<file path="src/rtl/seq_adder_display_pkg.sv">
// Shared types and constants for the sequential adder / display block.
package seq_adder_display_pkg;

  // Operation select carried on the mode input.
  typedef enum logic {
    MODE_ADD = 1'b0,  // a + b + cin
    MODE_ACC = 1'b1   // sum_q + a + cin
  } op_mode_e;

  // Segment bus width: {g,f,e,d,c,b,a}.
  localparam int SEG_W = 7;

  // Pattern shown by every digit out of reset (a "0", active-low).
  localparam logic [SEG_W-1:0] SEG_RESET = 7'b1000000;

endpackage

</file>
<file path="src/rtl/seq_adder_display_if.sv">
// Operand / result bus between the requester and the adder core.
//
// Handshake: start is a single-cycle request with no backpressure; the
// operands a, b, cin and mode are sampled on the same rising edge that sees
// start=1. valid pulses high for exactly one cycle, the cycle in which sum_q,
// cout_q and ovf show the new result. clr is a synchronous clear that wins
// over a coincident start (that start is dropped and no valid is produced).
interface seq_adder_display_if #(
  parameter int WIDTH = 8
) ();
  logic [WIDTH-1:0] a;
  logic [WIDTH-1:0] b;
  logic             cin;
  logic             mode;
  logic             start;
  logic             clr;
  logic [WIDTH-1:0] sum_q;
  logic             cout_q;
  logic             ovf;
  logic             valid;

  modport master (
    output a, b, cin, mode, start, clr,
    input  sum_q, cout_q, ovf, valid
  );

  modport slave (
    input  a, b, cin, mode, start, clr,
    output sum_q, cout_q, ovf, valid
  );
endinterface

</file>
<file path="src/rtl/seq_adder_display_seg_hex_glyph.sv">
// Hex nibble to active-low seven-segment glyph, purely combinational.
// Glyphs 0-9, A, lowercase b, C, lowercase d, E, F.
module seg_hex_glyph
  import seq_adder_display_pkg::*;
(
  input  logic [3:0]       nibble,
  output logic [SEG_W-1:0] seg
);

  // Bit order {g,f,e,d,c,b,a}; a 0 lights the segment.
  localparam logic [SEG_W-1:0] GLYPH [16] = '{
    7'b1000000,  // 0
    7'b1111001,  // 1
    7'b0100100,  // 2
    7'b0110000,  // 3
    7'b0011001,  // 4
    7'b0010010,  // 5
    7'b0000010,  // 6
    7'b1111000,  // 7
    7'b0000000,  // 8
    7'b0010000,  // 9
    7'b0001000,  // A
    7'b0000011,  // b
    7'b1000110,  // C
    7'b0100001,  // d
    7'b0000110,  // E
    7'b0001110   // F
  };

  // Table lookup of the glyph for the selected nibble.
  always_comb begin
    seg = GLYPH[nibble];
  end

endmodule

</file>
<file path="src/rtl/seq_adder_display.sv">
// Registered adder/accumulator with sticky overflow, driving a
// time-multiplexed common-anode hex display (one digit per result nibble).
module seq_adder_display
  import seq_adder_display_pkg::*;
#(
  parameter int WIDTH    = 8,
  parameter int SCAN_DIV = 50000
) (
  input  logic                    clk,
  input  logic                    rst_n,
  seq_adder_display_if.slave      bus,
  output logic [SEG_W-1:0]        seg,
  output logic [WIDTH/4-1:0]      an,
  output logic                    dp
);

  localparam int DIGITS = WIDTH / 4;
  localparam int CW     = (SCAN_DIV > 1) ? $clog2(SCAN_DIV) : 1;
  localparam int IW     = (DIGITS > 1) ? $clog2(DIGITS) : 1;

  localparam logic [CW-1:0] CNT_MAX  = CW'(SCAN_DIV - 1);
  localparam logic [IW-1:0] LAST_IDX = IW'(DIGITS - 1);

  // Result state
  logic [WIDTH-1:0] sum_r;
  logic             cout_r;
  logic             ovf_r;
  logic             valid_r;

  // Adder datapath
  logic [WIDTH-1:0] opnd;
  logic [WIDTH:0]   add_full;

  // Display scan state
  logic [CW-1:0]    scan_cnt;
  logic [IW-1:0]    digit_idx;
  logic [3:0]       nibble;

  // Second operand is either b or the running result, then one WIDTH+1 add.
  always_comb begin
    opnd     = (op_mode_e'(bus.mode) == MODE_ACC) ? sum_r : bus.b;
    add_full = {1'b0, opnd} + {1'b0, bus.a} + {{WIDTH{1'b0}}, bus.cin};
  end

  // Result register: clr beats start; valid is high only on an accepted start.
  always_ff @(posedge clk or negedge rst_n) begin
    if (!rst_n) begin
      sum_r   <= '0;
      cout_r  <= 1'b0;
      ovf_r   <= 1'b0;
      valid_r <= 1'b0;
    end else if (bus.clr) begin
      sum_r   <= '0;
      cout_r  <= 1'b0;
      ovf_r   <= 1'b0;
      valid_r <= 1'b0;
    end else if (bus.start) begin
      sum_r   <= add_full[WIDTH-1:0];
      cout_r  <= add_full[WIDTH];
      ovf_r   <= ovf_r | add_full[WIDTH];
      valid_r <= 1'b1;
    end else begin
      valid_r <= 1'b0;
    end
  end

  assign bus.sum_q  = sum_r;
  assign bus.cout_q = cout_r;
  assign bus.ovf    = ovf_r;
  assign bus.valid  = valid_r;

  // Refresh timer: each digit owns SCAN_DIV cycles, then the next one lights.
  always_ff @(posedge clk or negedge rst_n) begin
    if (!rst_n) begin
      scan_cnt  <= '0;
      digit_idx <= '0;
    end else if (scan_cnt == CNT_MAX) begin
      scan_cnt  <= '0;
      digit_idx <= (digit_idx == LAST_IDX) ? '0 : digit_idx + 1'b1;
    end else begin
      scan_cnt  <= scan_cnt + 1'b1;
    end
  end

  // Nibble mux and anode decode; constant slices keep every select in range.
  always_comb begin
    nibble = 4'h0;
    an     = '1;
    for (int i = 0; i < DIGITS; i++) begin
      if (digit_idx == IW'(i)) begin
        nibble = sum_r[4*i +: 4];
        an[i]  = 1'b0;
      end
    end
  end

  // Decimal point on the most significant digit flags a sticky overflow.
  always_comb begin
    dp = ~((digit_idx == LAST_IDX) & ovf_r);
  end

  seg_hex_glyph u_glyph (
    .nibble (nibble),
    .seg    (seg)
  );

endmodule

</file>
<file path="src/flat_wrapper.sv">
// flat-port wrapper written by rule: the top's interface ports become plain ports
module seq_adder_display_flat import seq_adder_display_pkg::*;
#(
  parameter int WIDTH    = 8,
  parameter int SCAN_DIV = 50000
)
  (clk, rst_n, seg, an, dp, bus_a, bus_b, bus_cin, bus_mode, bus_start, bus_clr, bus_sum_q, bus_cout_q, bus_ovf, bus_valid);
  seq_adder_display_if #(.WIDTH(WIDTH)) bus_i ();
  input  logic clk;
  input  logic rst_n;
  output logic [SEG_W-1:0] seg;
  output logic [WIDTH/4-1:0] an;
  output logic dp;
  input wire logic [$bits(bus_i.a)-1:0] bus_a;
  input wire logic [$bits(bus_i.b)-1:0] bus_b;
  input wire logic [$bits(bus_i.cin)-1:0] bus_cin;
  input wire logic [$bits(bus_i.mode)-1:0] bus_mode;
  input wire logic [$bits(bus_i.start)-1:0] bus_start;
  input wire logic [$bits(bus_i.clr)-1:0] bus_clr;
  output wire logic [$bits(bus_i.sum_q)-1:0] bus_sum_q;
  output wire logic [$bits(bus_i.cout_q)-1:0] bus_cout_q;
  output wire logic [$bits(bus_i.ovf)-1:0] bus_ovf;
  output wire logic [$bits(bus_i.valid)-1:0] bus_valid;
  assign bus_i.a = bus_a;
  assign bus_i.b = bus_b;
  assign bus_i.cin = bus_cin;
  assign bus_i.mode = bus_mode;
  assign bus_i.start = bus_start;
  assign bus_i.clr = bus_clr;
  assign bus_sum_q = bus_i.sum_q;
  assign bus_cout_q = bus_i.cout_q;
  assign bus_ovf = bus_i.ovf;
  assign bus_valid = bus_i.valid;
  seq_adder_display #(.WIDTH(WIDTH), .SCAN_DIV(SCAN_DIV)) u_core (.clk(clk), .rst_n(rst_n), .bus(bus_i), .seg(seg), .an(an), .dp(dp));
endmodule
</file>
<file path="config.mk">
export PLATFORM = ihp-sg13g2
export DESIGN_NAME = seq_adder_display_flat
export DESIGN_NICKNAME = d
export VERILOG_FILES = /design/src/rtl/seq_adder_display_pkg.sv /design/src/rtl/seq_adder_display_if.sv /design/src/rtl/seq_adder_display_seg_hex_glyph.sv /design/src/rtl/seq_adder_display.sv /design/src/flat_wrapper.sv
export SDC_FILE = /design/constraint.sdc
export NUM_CORES = 1
export LEC_CHECK = 0
export BUFFER_PORTS_ARGS = -buffer_cell sg13g2_buf_2
export CELL_PAD_IN_SITES_DETAIL_PLACEMENT = 0
export CELL_PAD_IN_SITES_GLOBAL_PLACEMENT = 1
export CORE_ASPECT_RATIO = 0.9
export CORE_UTILIZATION = 39
export CTS_CLUSTER_DIAMETER = 40
export DETAILED_ROUTE_END_ITERATION = 8
export PLACE_DENSITY_LB_ADDON = 0.1
export SYNTH_ARGS = -nofsm -noshare
export SYNTH_HDL_FRONTEND = slang
export SYNTH_SLANG_ARGS = --single-unit
</file>
<file path="constraint.sdc">
create_clock -name clk -period 1.3 [get_ports clk]
set_input_delay 0.195 -clock clk [delete_from_list [all_inputs] [get_ports clk]]
set_output_delay 0.195 -clock clk [all_outputs]
set_load 0.005 [all_outputs]
</file>
==> impl_results.md, run 1 <==
* Status: complete, but fails checks
* Failing checks: setup timing
* Leakage at between 200 and 300 nW
* Total gr overflow at 0
* Ports at between 40 and 50
* Mapped Area at 3569 µm²
* TAP cells at 0
* Crit end category: output port
* Clock Root Buffer: buf_4
* WHS Path Cells at 2
* Die width at about 140 µm
* Critical Path Source: u_core.digit_idx
* CTS Buf Count at 5
* CP bufs+invs at 2
* VDD IR max at between 5 and 6 mV
* DRT Wirelength at about 7400 µm
* Sequential element share of the synthesized area at 0.3843
* Tightest Pin Transition at about 0.23 ns
* Top cells by area, synth: dfrbpq_1, nand2_1, xnor2_1
* Mean Syn Cell Area at around 14 µm²
* Worst EP required at roughly 1.1 ns
* Crit Path Category: reg2out
* Sinks on Clock Net at 28
* Drt initial violations at 96
* Arrival time of the worst setup path at between 1 and 1.5 ns
* Mapped Cells at ~250
* Hold Crit Start: bus_clr
* Global-route wire length before repair at between 10000 and 15000 µm
* Finished Cell Area at around 4500 µm²
* Max-fanout violation count at 0
* Maximum root-to-sink buffer count at 2
* Terminus of the critical flop-to-flop path: u_core.bus.cout_q
* Fraction of layout cells with a size suffix above 1 at 0.2238
* #FFs+latches synth at 28
* Synthesis-to-finish area growth at 26.89%
* Min Clock Period, post-route at between 1 and 1.5 ns
* Syn nets at around 270
* Design Power at between 2 and 2.5 mW
* Pwr/cell area at about 450 nW/µm²
* Hold slack final at 0.1407 ns
* Die height at ~130 µm
* Number of H-tree levels at 2
* Initial antenna violation count at 0
* Iteration count of the initial detailed-routing pass at 4
* Overall Global Routing Usage at 0.05898
* Final std cells w/o fill at around 350
* Largest net degree at the start of global routing at 9
* Crit start category: flop
* Final Max Slew Viols at 0
* Total die area at about 17000 µm²
* Final period utilization at 1.021
* Area after DPL at roughly 4200 µm²
* Post-DRT Antenna Nets at 0
* Rows at 23
* Final GP Congestion at ~0.5
* Core area at 8722 µm²
* Setup tns final at -0.03074 ns
* CTS tree: done
* DR DRC count at 0
* Post-synth cell types at 27
* Critical path's largest stage delay at around 0.25 ns
* CTS clk-pin slew, worst paths at ~0.050 ns
* Setup slack, reg-to-reg at around 0.08 ns
* Worst min path class: in2reg
* Placed cell count at about 330
* Final setup margin at -0.02747 ns
* Final hold violations at 0
* Detail Placement HPWL at between 5000 and 6000 µm
* Final Setup Violations at 3
* CP delay by family, top: multiplexers
* Skew-Pair Late Insertion Delay at ~0.2 ns
* DR WL/cell at 21.07 µm
* CP Max Fanout at 7
* Relative slew slack at 0.9082
* Share of the synthesized area in the top cell type at 0.3843
* Clk_skew at about 0.0030 ns
* Initial core utilization at 0.4092
* Vias/cell at ~5.7
* CP max stage cell: mux2_2
* Fmax at between 700 and 800 MHz
* Yosys warns at 1
* Vias at 2008
* Nets at roughly 380
* Post-synth top area cell: dfrbpq_1
* IO Port Bufs at 42
* Critical-path cell list: mux2_2 -> buf_1 -> nand2_2 -> a21oi_1 -> o21ai_1 -> buf_2
* Number of global-route vias before repair at between 2000 and 2500
* RSZ-0062 raised after global routing: true
* Critical R2R Launch: u_core.bus.sum_q[2]
* Max Cap Violations at 0
* Worst reg2reg path depth at 9
* Diodes inserted at 0
* Hold EP: u_core.bus.sum_q[0]
[power breakdown]
group,switching [mW],internal [mW]
combinational,0.254,0.245
clock,0.171,0.142
sequential,0.0223,1.20
[metrics by stage]
stage               worst slack (ns)    util
floorplan                   0.005628       -
global placement            -0.09035  0.4841
detailed placement           -0.1250  0.4841
CTS                         0.001524  0.5005
global route                 -0.1208  0.5192
finish                      -0.02747  0.5192
[Yosys cell counts]
cell	instances
buf_2	1
nor4_1	2
xnor2_1	14
dfrbpq_1	28
nand3b_1	4
or2_1	5
nand4_1	6
buf_4	1
and4_1	2
a221oi_1	5
nor2_1	26
a21o_1	6
inv_1	14
a22oi_1	2
nand3_1	12
mux2_1	11
a21oi_1	18
and3_1	1
nand2b_1	3
and2_1	12
nand2_1	28
o21ai_1	19
buf_1	7
xor2_1	10
nor3_1	12
or3_1	1
nor2b_1	1
[state kept, by name, indices dropped and copies added (netlist names)]
signal             count
u_core.bus.valid       1
u_core.bus.cout_q      1
u_core.bus.ovf         1
u_core.scan_cnt       16
u_core.digit_idx       1
u_core.bus.sum_q       8
[logic make-up after synthesis]
| kind of cell | synth area share |
|---|---|
| buf+inv | 0.04220 |
| simple gates | 0.2781 |
| compound gates | 0.1418 |
| flops | 0.3843 |
| mux | 0.05592 |
| xor+xnor | 0.09761 |
[layer usage]
| metal | up-vias | routed length (µm) | part of all wire | GRT usage |
|---|---|---|---|---|
| Metal3 | 17 | 3215 | 0.43 | 0.09900 |
| Metal1 | 1090 | - | - | - |
| Metal4 | 0 | 94 | 0.013 | 0 |
| Metal5 | - | 0 | 0 | 0 |
| Metal2 | 901 | 4127 | 0.55 | 0.1410 |
[final cells by class]
cell class                 instances  area, µm²
fill                             529       4193
multi-input combinational        200       2112
sequential                        28       1377
timing repair buffer             106      885.4
inverter                          14      81.65
clock buffer                       5      72.58
[worst max-delay path by stage]
| stage | cells past startpoint | to | slack [ns] |
|---|---|---|---|
| global route | 6 | seg[5] | -0.12 |
| CTS | 6 | seg[2] | 0.002 |
| detailed placement | 9 | u_core.bus.sum_q[5] | -0.12 |
| floorplan | 7 | u_core.bus.sum_q[7] | 0.006 |
| global placement | 8 | u_core.bus.sum_q[5] | -0.09 |
| finish | 6 | seg[5] | -0.03 |
[repair_timing]
item                       4_1_cts  5_1_grt
pin swaps                        1        8
setup buffers                    4       13
hold buffers                     0        0
resized for setup               14       17
cloned                           0        0
setup endpoints to repair        7       13
[placed cells by master, fill, tap and decap left out, types with 11 or more instances in the layout]
cell      Yosys  layout
nand2_1      28      27
o21ai_1      19      19
buf_1         7      53
inv_1        14      13
xnor2_1      14      14
nand3_1      12      12
and2_1       12      11
buf_2         1      51
nor2_1       26      23
dfrbpq_1     28      25
a21oi_1      18      14
(Power assumes the default switching activity.)
==> run 2: changes to the inputs <==
- BUFFER_PORTS_ARGS: -buffer_cell sg13g2_buf_2 -> default
- CORE_UTILIZATION: 39 -> 44
- DONT_BUFFER_PORTS: default -> 1
- TNS_END_PERCENT: default -> 20
==> run 2 against run 1 <==
The flow now finishes without violations. Wire length is 13% lower. Fmax is 9.3% higher. Non-clock buffer count is 82 lower. Die area is 8.4% lower.
==> impl_results.md, run 2 (synthesized netlist as in run 1, its figures left out) <==
* Largest reg by FF count: u_core.scan_cnt
* Clk_skew at 0.007056 ns
* Skew-Pair Late Insertion Delay at 0.20 ns
* Final core occ at 0.4862
* Crit Path Category: reg2out
* Initial core utilization at 0.4539
* Crit start category: flop
* Number of H-tree levels at 2
* VDD IR max at 10.87 mV
* Leakage at 262.9 nW
* Sinks on Clock Net at 28
* Post-DRT Antenna Nets at 0
* Min Clock Period, post-route at between 1 and 1.5 ns
* Largest net degree at the start of global routing at 29
* DR DRC count at 0
* Max-fanout violation count at 0
* Clock Root Buffer: buf_4
* Arrival time of the worst setup path at ~1.0 ns
* Die height at ~120 µm
* Initial antenna violation count at 0
* Final Setup Violations at 0
* Design Power at approximately 1.9 mW
* DR WL/cell at ~24 µm
* Final GP Congestion at between 0.5 and 0.6
* DRT Wirelength at roughly 6500 µm
* Core area at ~7900 µm²
* Ports at 43
* TAP cells at 0
* Most frequent cells in the layout: nand2_1, dfrbpq_1, nor2_1
* Drt initial violations at 40
* Overall Global Routing Usage at 0.05892
* Tightest Pin Transition at 0.2205 ns
* CTS clk-pin slew, worst paths at ~0.050 ns
* Max reg flops at 16
* Final Max Slew Viols at 0
* Pwr/cell area at between 400 and 500 nW/µm²
* Final period utilization at 0.9340
* Total gr overflow at 0
* Iteration count of the initial detailed-routing pass at 4
* Hold slack final at about 0.047 ns
* Crit end category: output port
* Max Cap Violations at 0
* Relative slew slack at 0.9120
* Wire length on Metal2 at roughly 3400 µm
* Vias/cell at roughly 6.3
* CP Max Fanout at 8
* CTS tree: done
* Metal3 wire length at around 3100 µm
* Final hold violations at 0
* Fraction of layout cells with a size suffix above 1 at 0.08856
* Nets at around 300
* CTS Buf Count at 5
* Rows at 22
* Routed wl Metal4 at ~25 µm
* Global-route wire length before repair at roughly 10000 µm
* Total die area at ~16000 µm²
* RSZ-0062 raised after global routing: true
* Diodes inserted at 0
* Number of global-route vias before repair at 1696
* Synthesis-to-finish area growth at 7.117%
* Maximum root-to-sink buffer count at 2
* Detail Placement HPWL at between 5000 and 6000 µm
* Most common cell after layout, fill and taps aside: nand2_1
* WHS Path Cells at 1
* Fmax at between 800 and 900 MHz
* Status: completed
* IO Port Bufs at 0
* Worst EP required at between 1 and 1.5 ns
* Worst reg2reg path depth at 7
* Vias at 1706
* Worst min path class: in2reg
* Die width at approximately 130 µm
## run 2: changes by cell type in the layout (fill, tap and decap cells not counted), sizes merged
cell  previous run  this run
buf            111        29
## run 2: layer usage
layer | GRT usage | share of wire | vias up
Metal2 | 0.1437 | 0.52 | 766
Metal3 | 0.09860 | 0.48 | 9
Metal4 | 0 | 0.0038 | 2
Metal5 | 0 | 0.00092 | -
Metal1 | - | - | 929
## run 2: layout make-up
type | count | area (µm²)
flip-flops and latches | 28 | 1377
inverters | 14 | 78.02
clock buffers | 5 | 72.58
fillers | 493 | 4041
multi-input cells | 200 | 2085
repair buffers | 24 | 210.5
## run 2: path summary, 6_finish.rpt
kind                                           from                   to  slack (ns)
worst max-delay path               u_core.digit_idx               seg[0]        0.09
worst min-delay path                        bus_clr  u_core.bus.sum_q[2]        0.05
worst max register to register  u_core.bus.sum_q[1]  u_core.bus.sum_q[7]        0.11
worst min register to register   u_core.scan_cnt[3]   u_core.scan_cnt[3]        0.29
max in group asynchronous                     rst_n   u_core.scan_cnt[0]        1.17
min in group asynchronous                     rst_n  u_core.scan_cnt[10]        0.10
## run 2: what timing repair did
action                                 in CTS  in global routing
gates resized for setup                     9                 12
gates cloned                                0                  0
endpoints found under the hold margin       0                  0
hold buffers                                0                  0
pin swaps                                   0                  8
setup buffers                               0                  5
setup endpoints to repair                   7                 10
## run 2: metrics by stage
stage	TNS (ns)	setup WS [ns]	cells	cell area (µm²)
5_1_grt	-0.003369	-0.003369	271	3823
6_report	0	0.08574	271	3823
3_5_place_dp	0	0.02906	261	3640
3_3_place_gp	0	0.03187	261	3640
2_1_floorplan	0	0.005628	251	3569
4_1_cts	0	0.01095	266	3738
## run 2: power by group
| part | internal [mW] | switching, mW |
|---|---|---|
| logic | 0.154 | 0.184 |
| registers | 1.20 | 0.0243 |
| clock network | 0.142 | 0.173 |
## run 2: worst max-delay path, cell delays in order, from the launching register on
cell	delay (ns)
dfrbpq_2	0.22
buf_1	0.09
mux2_2	0.21
buf_2	0.13
a21oi_1	0.08
o21ai_1	0.10
==> run 3: changes to the inputs <==
--- a/config.mk
+++ b/config.mk
@@ -14,2 +14,3 @@
 export DONT_BUFFER_PORTS = 1
+export HOLD_SLACK_MARGIN = 0.15
 export PLACE_DENSITY_LB_ADDON = 0.1
--- a/constraint.sdc
+++ b/constraint.sdc
@@ -3,2 +3,2 @@
 set_output_delay 0.195 -clock clk [all_outputs]
-set_load 0.005 [all_outputs]
+set_load 0.1 [all_outputs]
==> run 3 against run 2 <==
The run now ends with setup timing unresolved. Sequential share of layout area is 3.3 points lower. Non-clock buffer count increased by 26. Sequential power is essentially flat. Critical path depth is 1 higher. Wire length is 5.4% higher. Utilization grew 5.3 points. Die area unchanged. First-iteration DRC count rose by 5.0%. Combinational power increased by 120%. Worst setup slack worse by 0.16 ns. Worst hold slack improved by 0.12 ns. Global-route usage decreased by 0.052 points.
==> impl_results.md, run 3 (synthesized netlist as in run 1, its figures left out) <==
* Min Clock Period, post-route at about 1.4 ns
* Rows at 22
* Max-fanout violation count at 0
* Final setup margin at -0.06964 ns
* Maximum root-to-sink buffer count at 2
* Final period utilization at 1.054
* Sw Share at 0.2996
* Final Setup Violations at 7
* Hold slack final at around 0.17 ns
* VDD IR max at ~6.4 mV
* Clock share of power at 0.150
* Worst min path class: in2reg
* Placed cell count at roughly 280
* Pwr/cell area at roughly 550 nW/µm²
* Most frequent cells in the layout: buf_1, nand2_1, nor2_1
* Sinks on Clock Net at 28
* Status: complete, but fails checks
* Leakage at 247.3 nW
* Fmax at 730.1 MHz
* IO Port Bufs at 0
* CTS Buf Count at 5
* RSZ-0062 raised after global routing: true
* Detail Placement HPWL at about 5200 µm
* Nets at approximately 320
* Largest net degree at the start of global routing at 29
* Tightest Pin Transition at between 0.4 and 0.5 ns
* CTS clk-pin slew, worst paths at ~0.05 ns
* Final Max Slew Viols at 0
* Logic pwr share at 0.317
* Part of the power in registers at 0.533
* Die height at ~120 µm
* Power Internal at 1.622 mW
* Number of H-tree levels at 2
* Fill cells at between 400 and 500
* Diodes inserted at 0
* Overall Global Routing Usage at 0.05840
* Failing checks: setup timing
* Arrival time of the worst setup path at roughly 1.2 ns
* DR DRC count at 0
* Post-place setup slack at -0.002603 ns
* Max reg flops at 16
* CTS tree: done
* Ports at 43
* Crit start category: flop
* Synthesis-to-finish area growth at 18.76%
* Drt initial violations at 42
* Max Cap Violations at 0
* Post-DRT Antenna Nets at 0
* Final GP Congestion at approximately 0.52
* Crit end category: output port
* Core area at between 7000 and 8000 µm²
* Crit Path Category: reg2out
* Area after DPL at 3937 µm²
* DRT Wirelength at between 6000 and 7000 µm
* Final hold violations at 0
* Vias/cell at around 6.1
* Largest reg by FF count: u_core.scan_cnt
* Finished Cell Area at about 4200 µm²
* Relative slew slack at 0.8107
* Total die area at ~16000 µm²
* Fraction of layout cells with a size suffix above 1 at 0.1567
* Vias at roughly 1800
* Initial antenna violation count at 0
* Global-route wire length before repair at 10500 µm
* Clock Root Buffer: buf_4
* Clk_skew at 0.005694 ns
* Final std cells w/o fill at 300
* CP Max Fanout at 7
* Worst EP required at between 1 and 1.5 ns
* Number of global-route vias before repair at 1812
* Iteration count of the initial detailed-routing pass at 4
* TAP cells at 0
* Skew-Pair Late Insertion Delay at ~0.19 ns
* DR WL/cell at 22.87 µm
* Initial core utilization at 0.4539
* Most common cell after layout, fill and taps aside: buf_1
* Die width at approximately 130 µm
* Psw at between 0.6 and 0.7 mW
* Total gr overflow at 0
-- run 3: metrics by stage --
stage	setup TNS [ns]	utilization	power (mW)
2_1_floorplan	-2.485	-	1.773
3_3_place_gp	0	0.5007	1.937
3_5_place_dp	-0.002603	0.5007	1.934
4_1_cts	-0.4343	0.5295	2.313
5_1_grt	-1.023	0.5390	2.403
6_report	-0.3029	0.5390	2.317
-- run 3: path summary, 6_finish.rpt --
check / from / depth (start not counted) / slack, ns / endpoint
setup / recovery: u_core.digit_idx / 6 / -0.07 / seg[0]
hold / removal: bus_start / 2 / 0.17 / u_core.bus.sum_q[1]
setup reg to reg: u_core.bus.sum_q[0] / 7 / 0.04 / u_core.bus.sum_q[7]
hold reg to reg: u_core.scan_cnt[3] / 1 / 0.28 / u_core.scan_cnt[3]
max in group asynchronous: rst_n / 3 / 0.28 / u_core.scan_cnt[5]
min in group asynchronous: rst_n / 2 / 0.72 / u_core.bus.sum_q[0]
-- run 3: routing by layer --
metal | routed length [µm] | part of all wire | up-vias | track usage
Metal1 | - | - | 983 | -
Metal2 | 3586 | 0.52 | 815 | 0.1390
Metal3 | 3211 | 0.47 | 20 | 0.1002
Metal4 | 63 | 0.0092 | 0 | 0
Metal5 | 0 | 0 | - | 0
-- run 3: final cells by class --
cell class / count / area, µm² / share of cell area
Timing Repair Buffer: 50 / 549.8 / 0.1297
Inverter: 14 / 88.91 / 0.02098
Sequential cell: 28 / 1388 / 0.3275
Clock buffer: 8 / 94.35 / 0.02226
Multi-Input combinational cell: 200 / 2117 / 0.4996
-- run 3: worst max-delay path: stages (launching register included) --
cell and delay, ns:
dfrbpq_2 0.21, mux2_2 0.24, buf_8 0.11, nor2_2 0.07, a21oi_2 0.07, o21ai_1 0.13
buf_8 0.14
-- run 3: repair_timing --
item,CTS,global route
endpoints found under the setup margin,8,12
gates resized for setup,9,10
setup buffers,4,1
hold buffers,4,0
hold endpoints to repair,31,0
pin swaps,4,10
-- run 3: power by group through the flow --
stage	clock, mW	combinational [mW]	sequential [mW]
2_1_floorplan	0	0.393	1.38
3_3_place_gp	0	0.685	1.25
3_5_place_dp	0	0.681	1.25
4_1_cts	0.357	0.719	1.24
5_1_grt	0.386	0.779	1.24
6_report	0.348	0.734	1.24
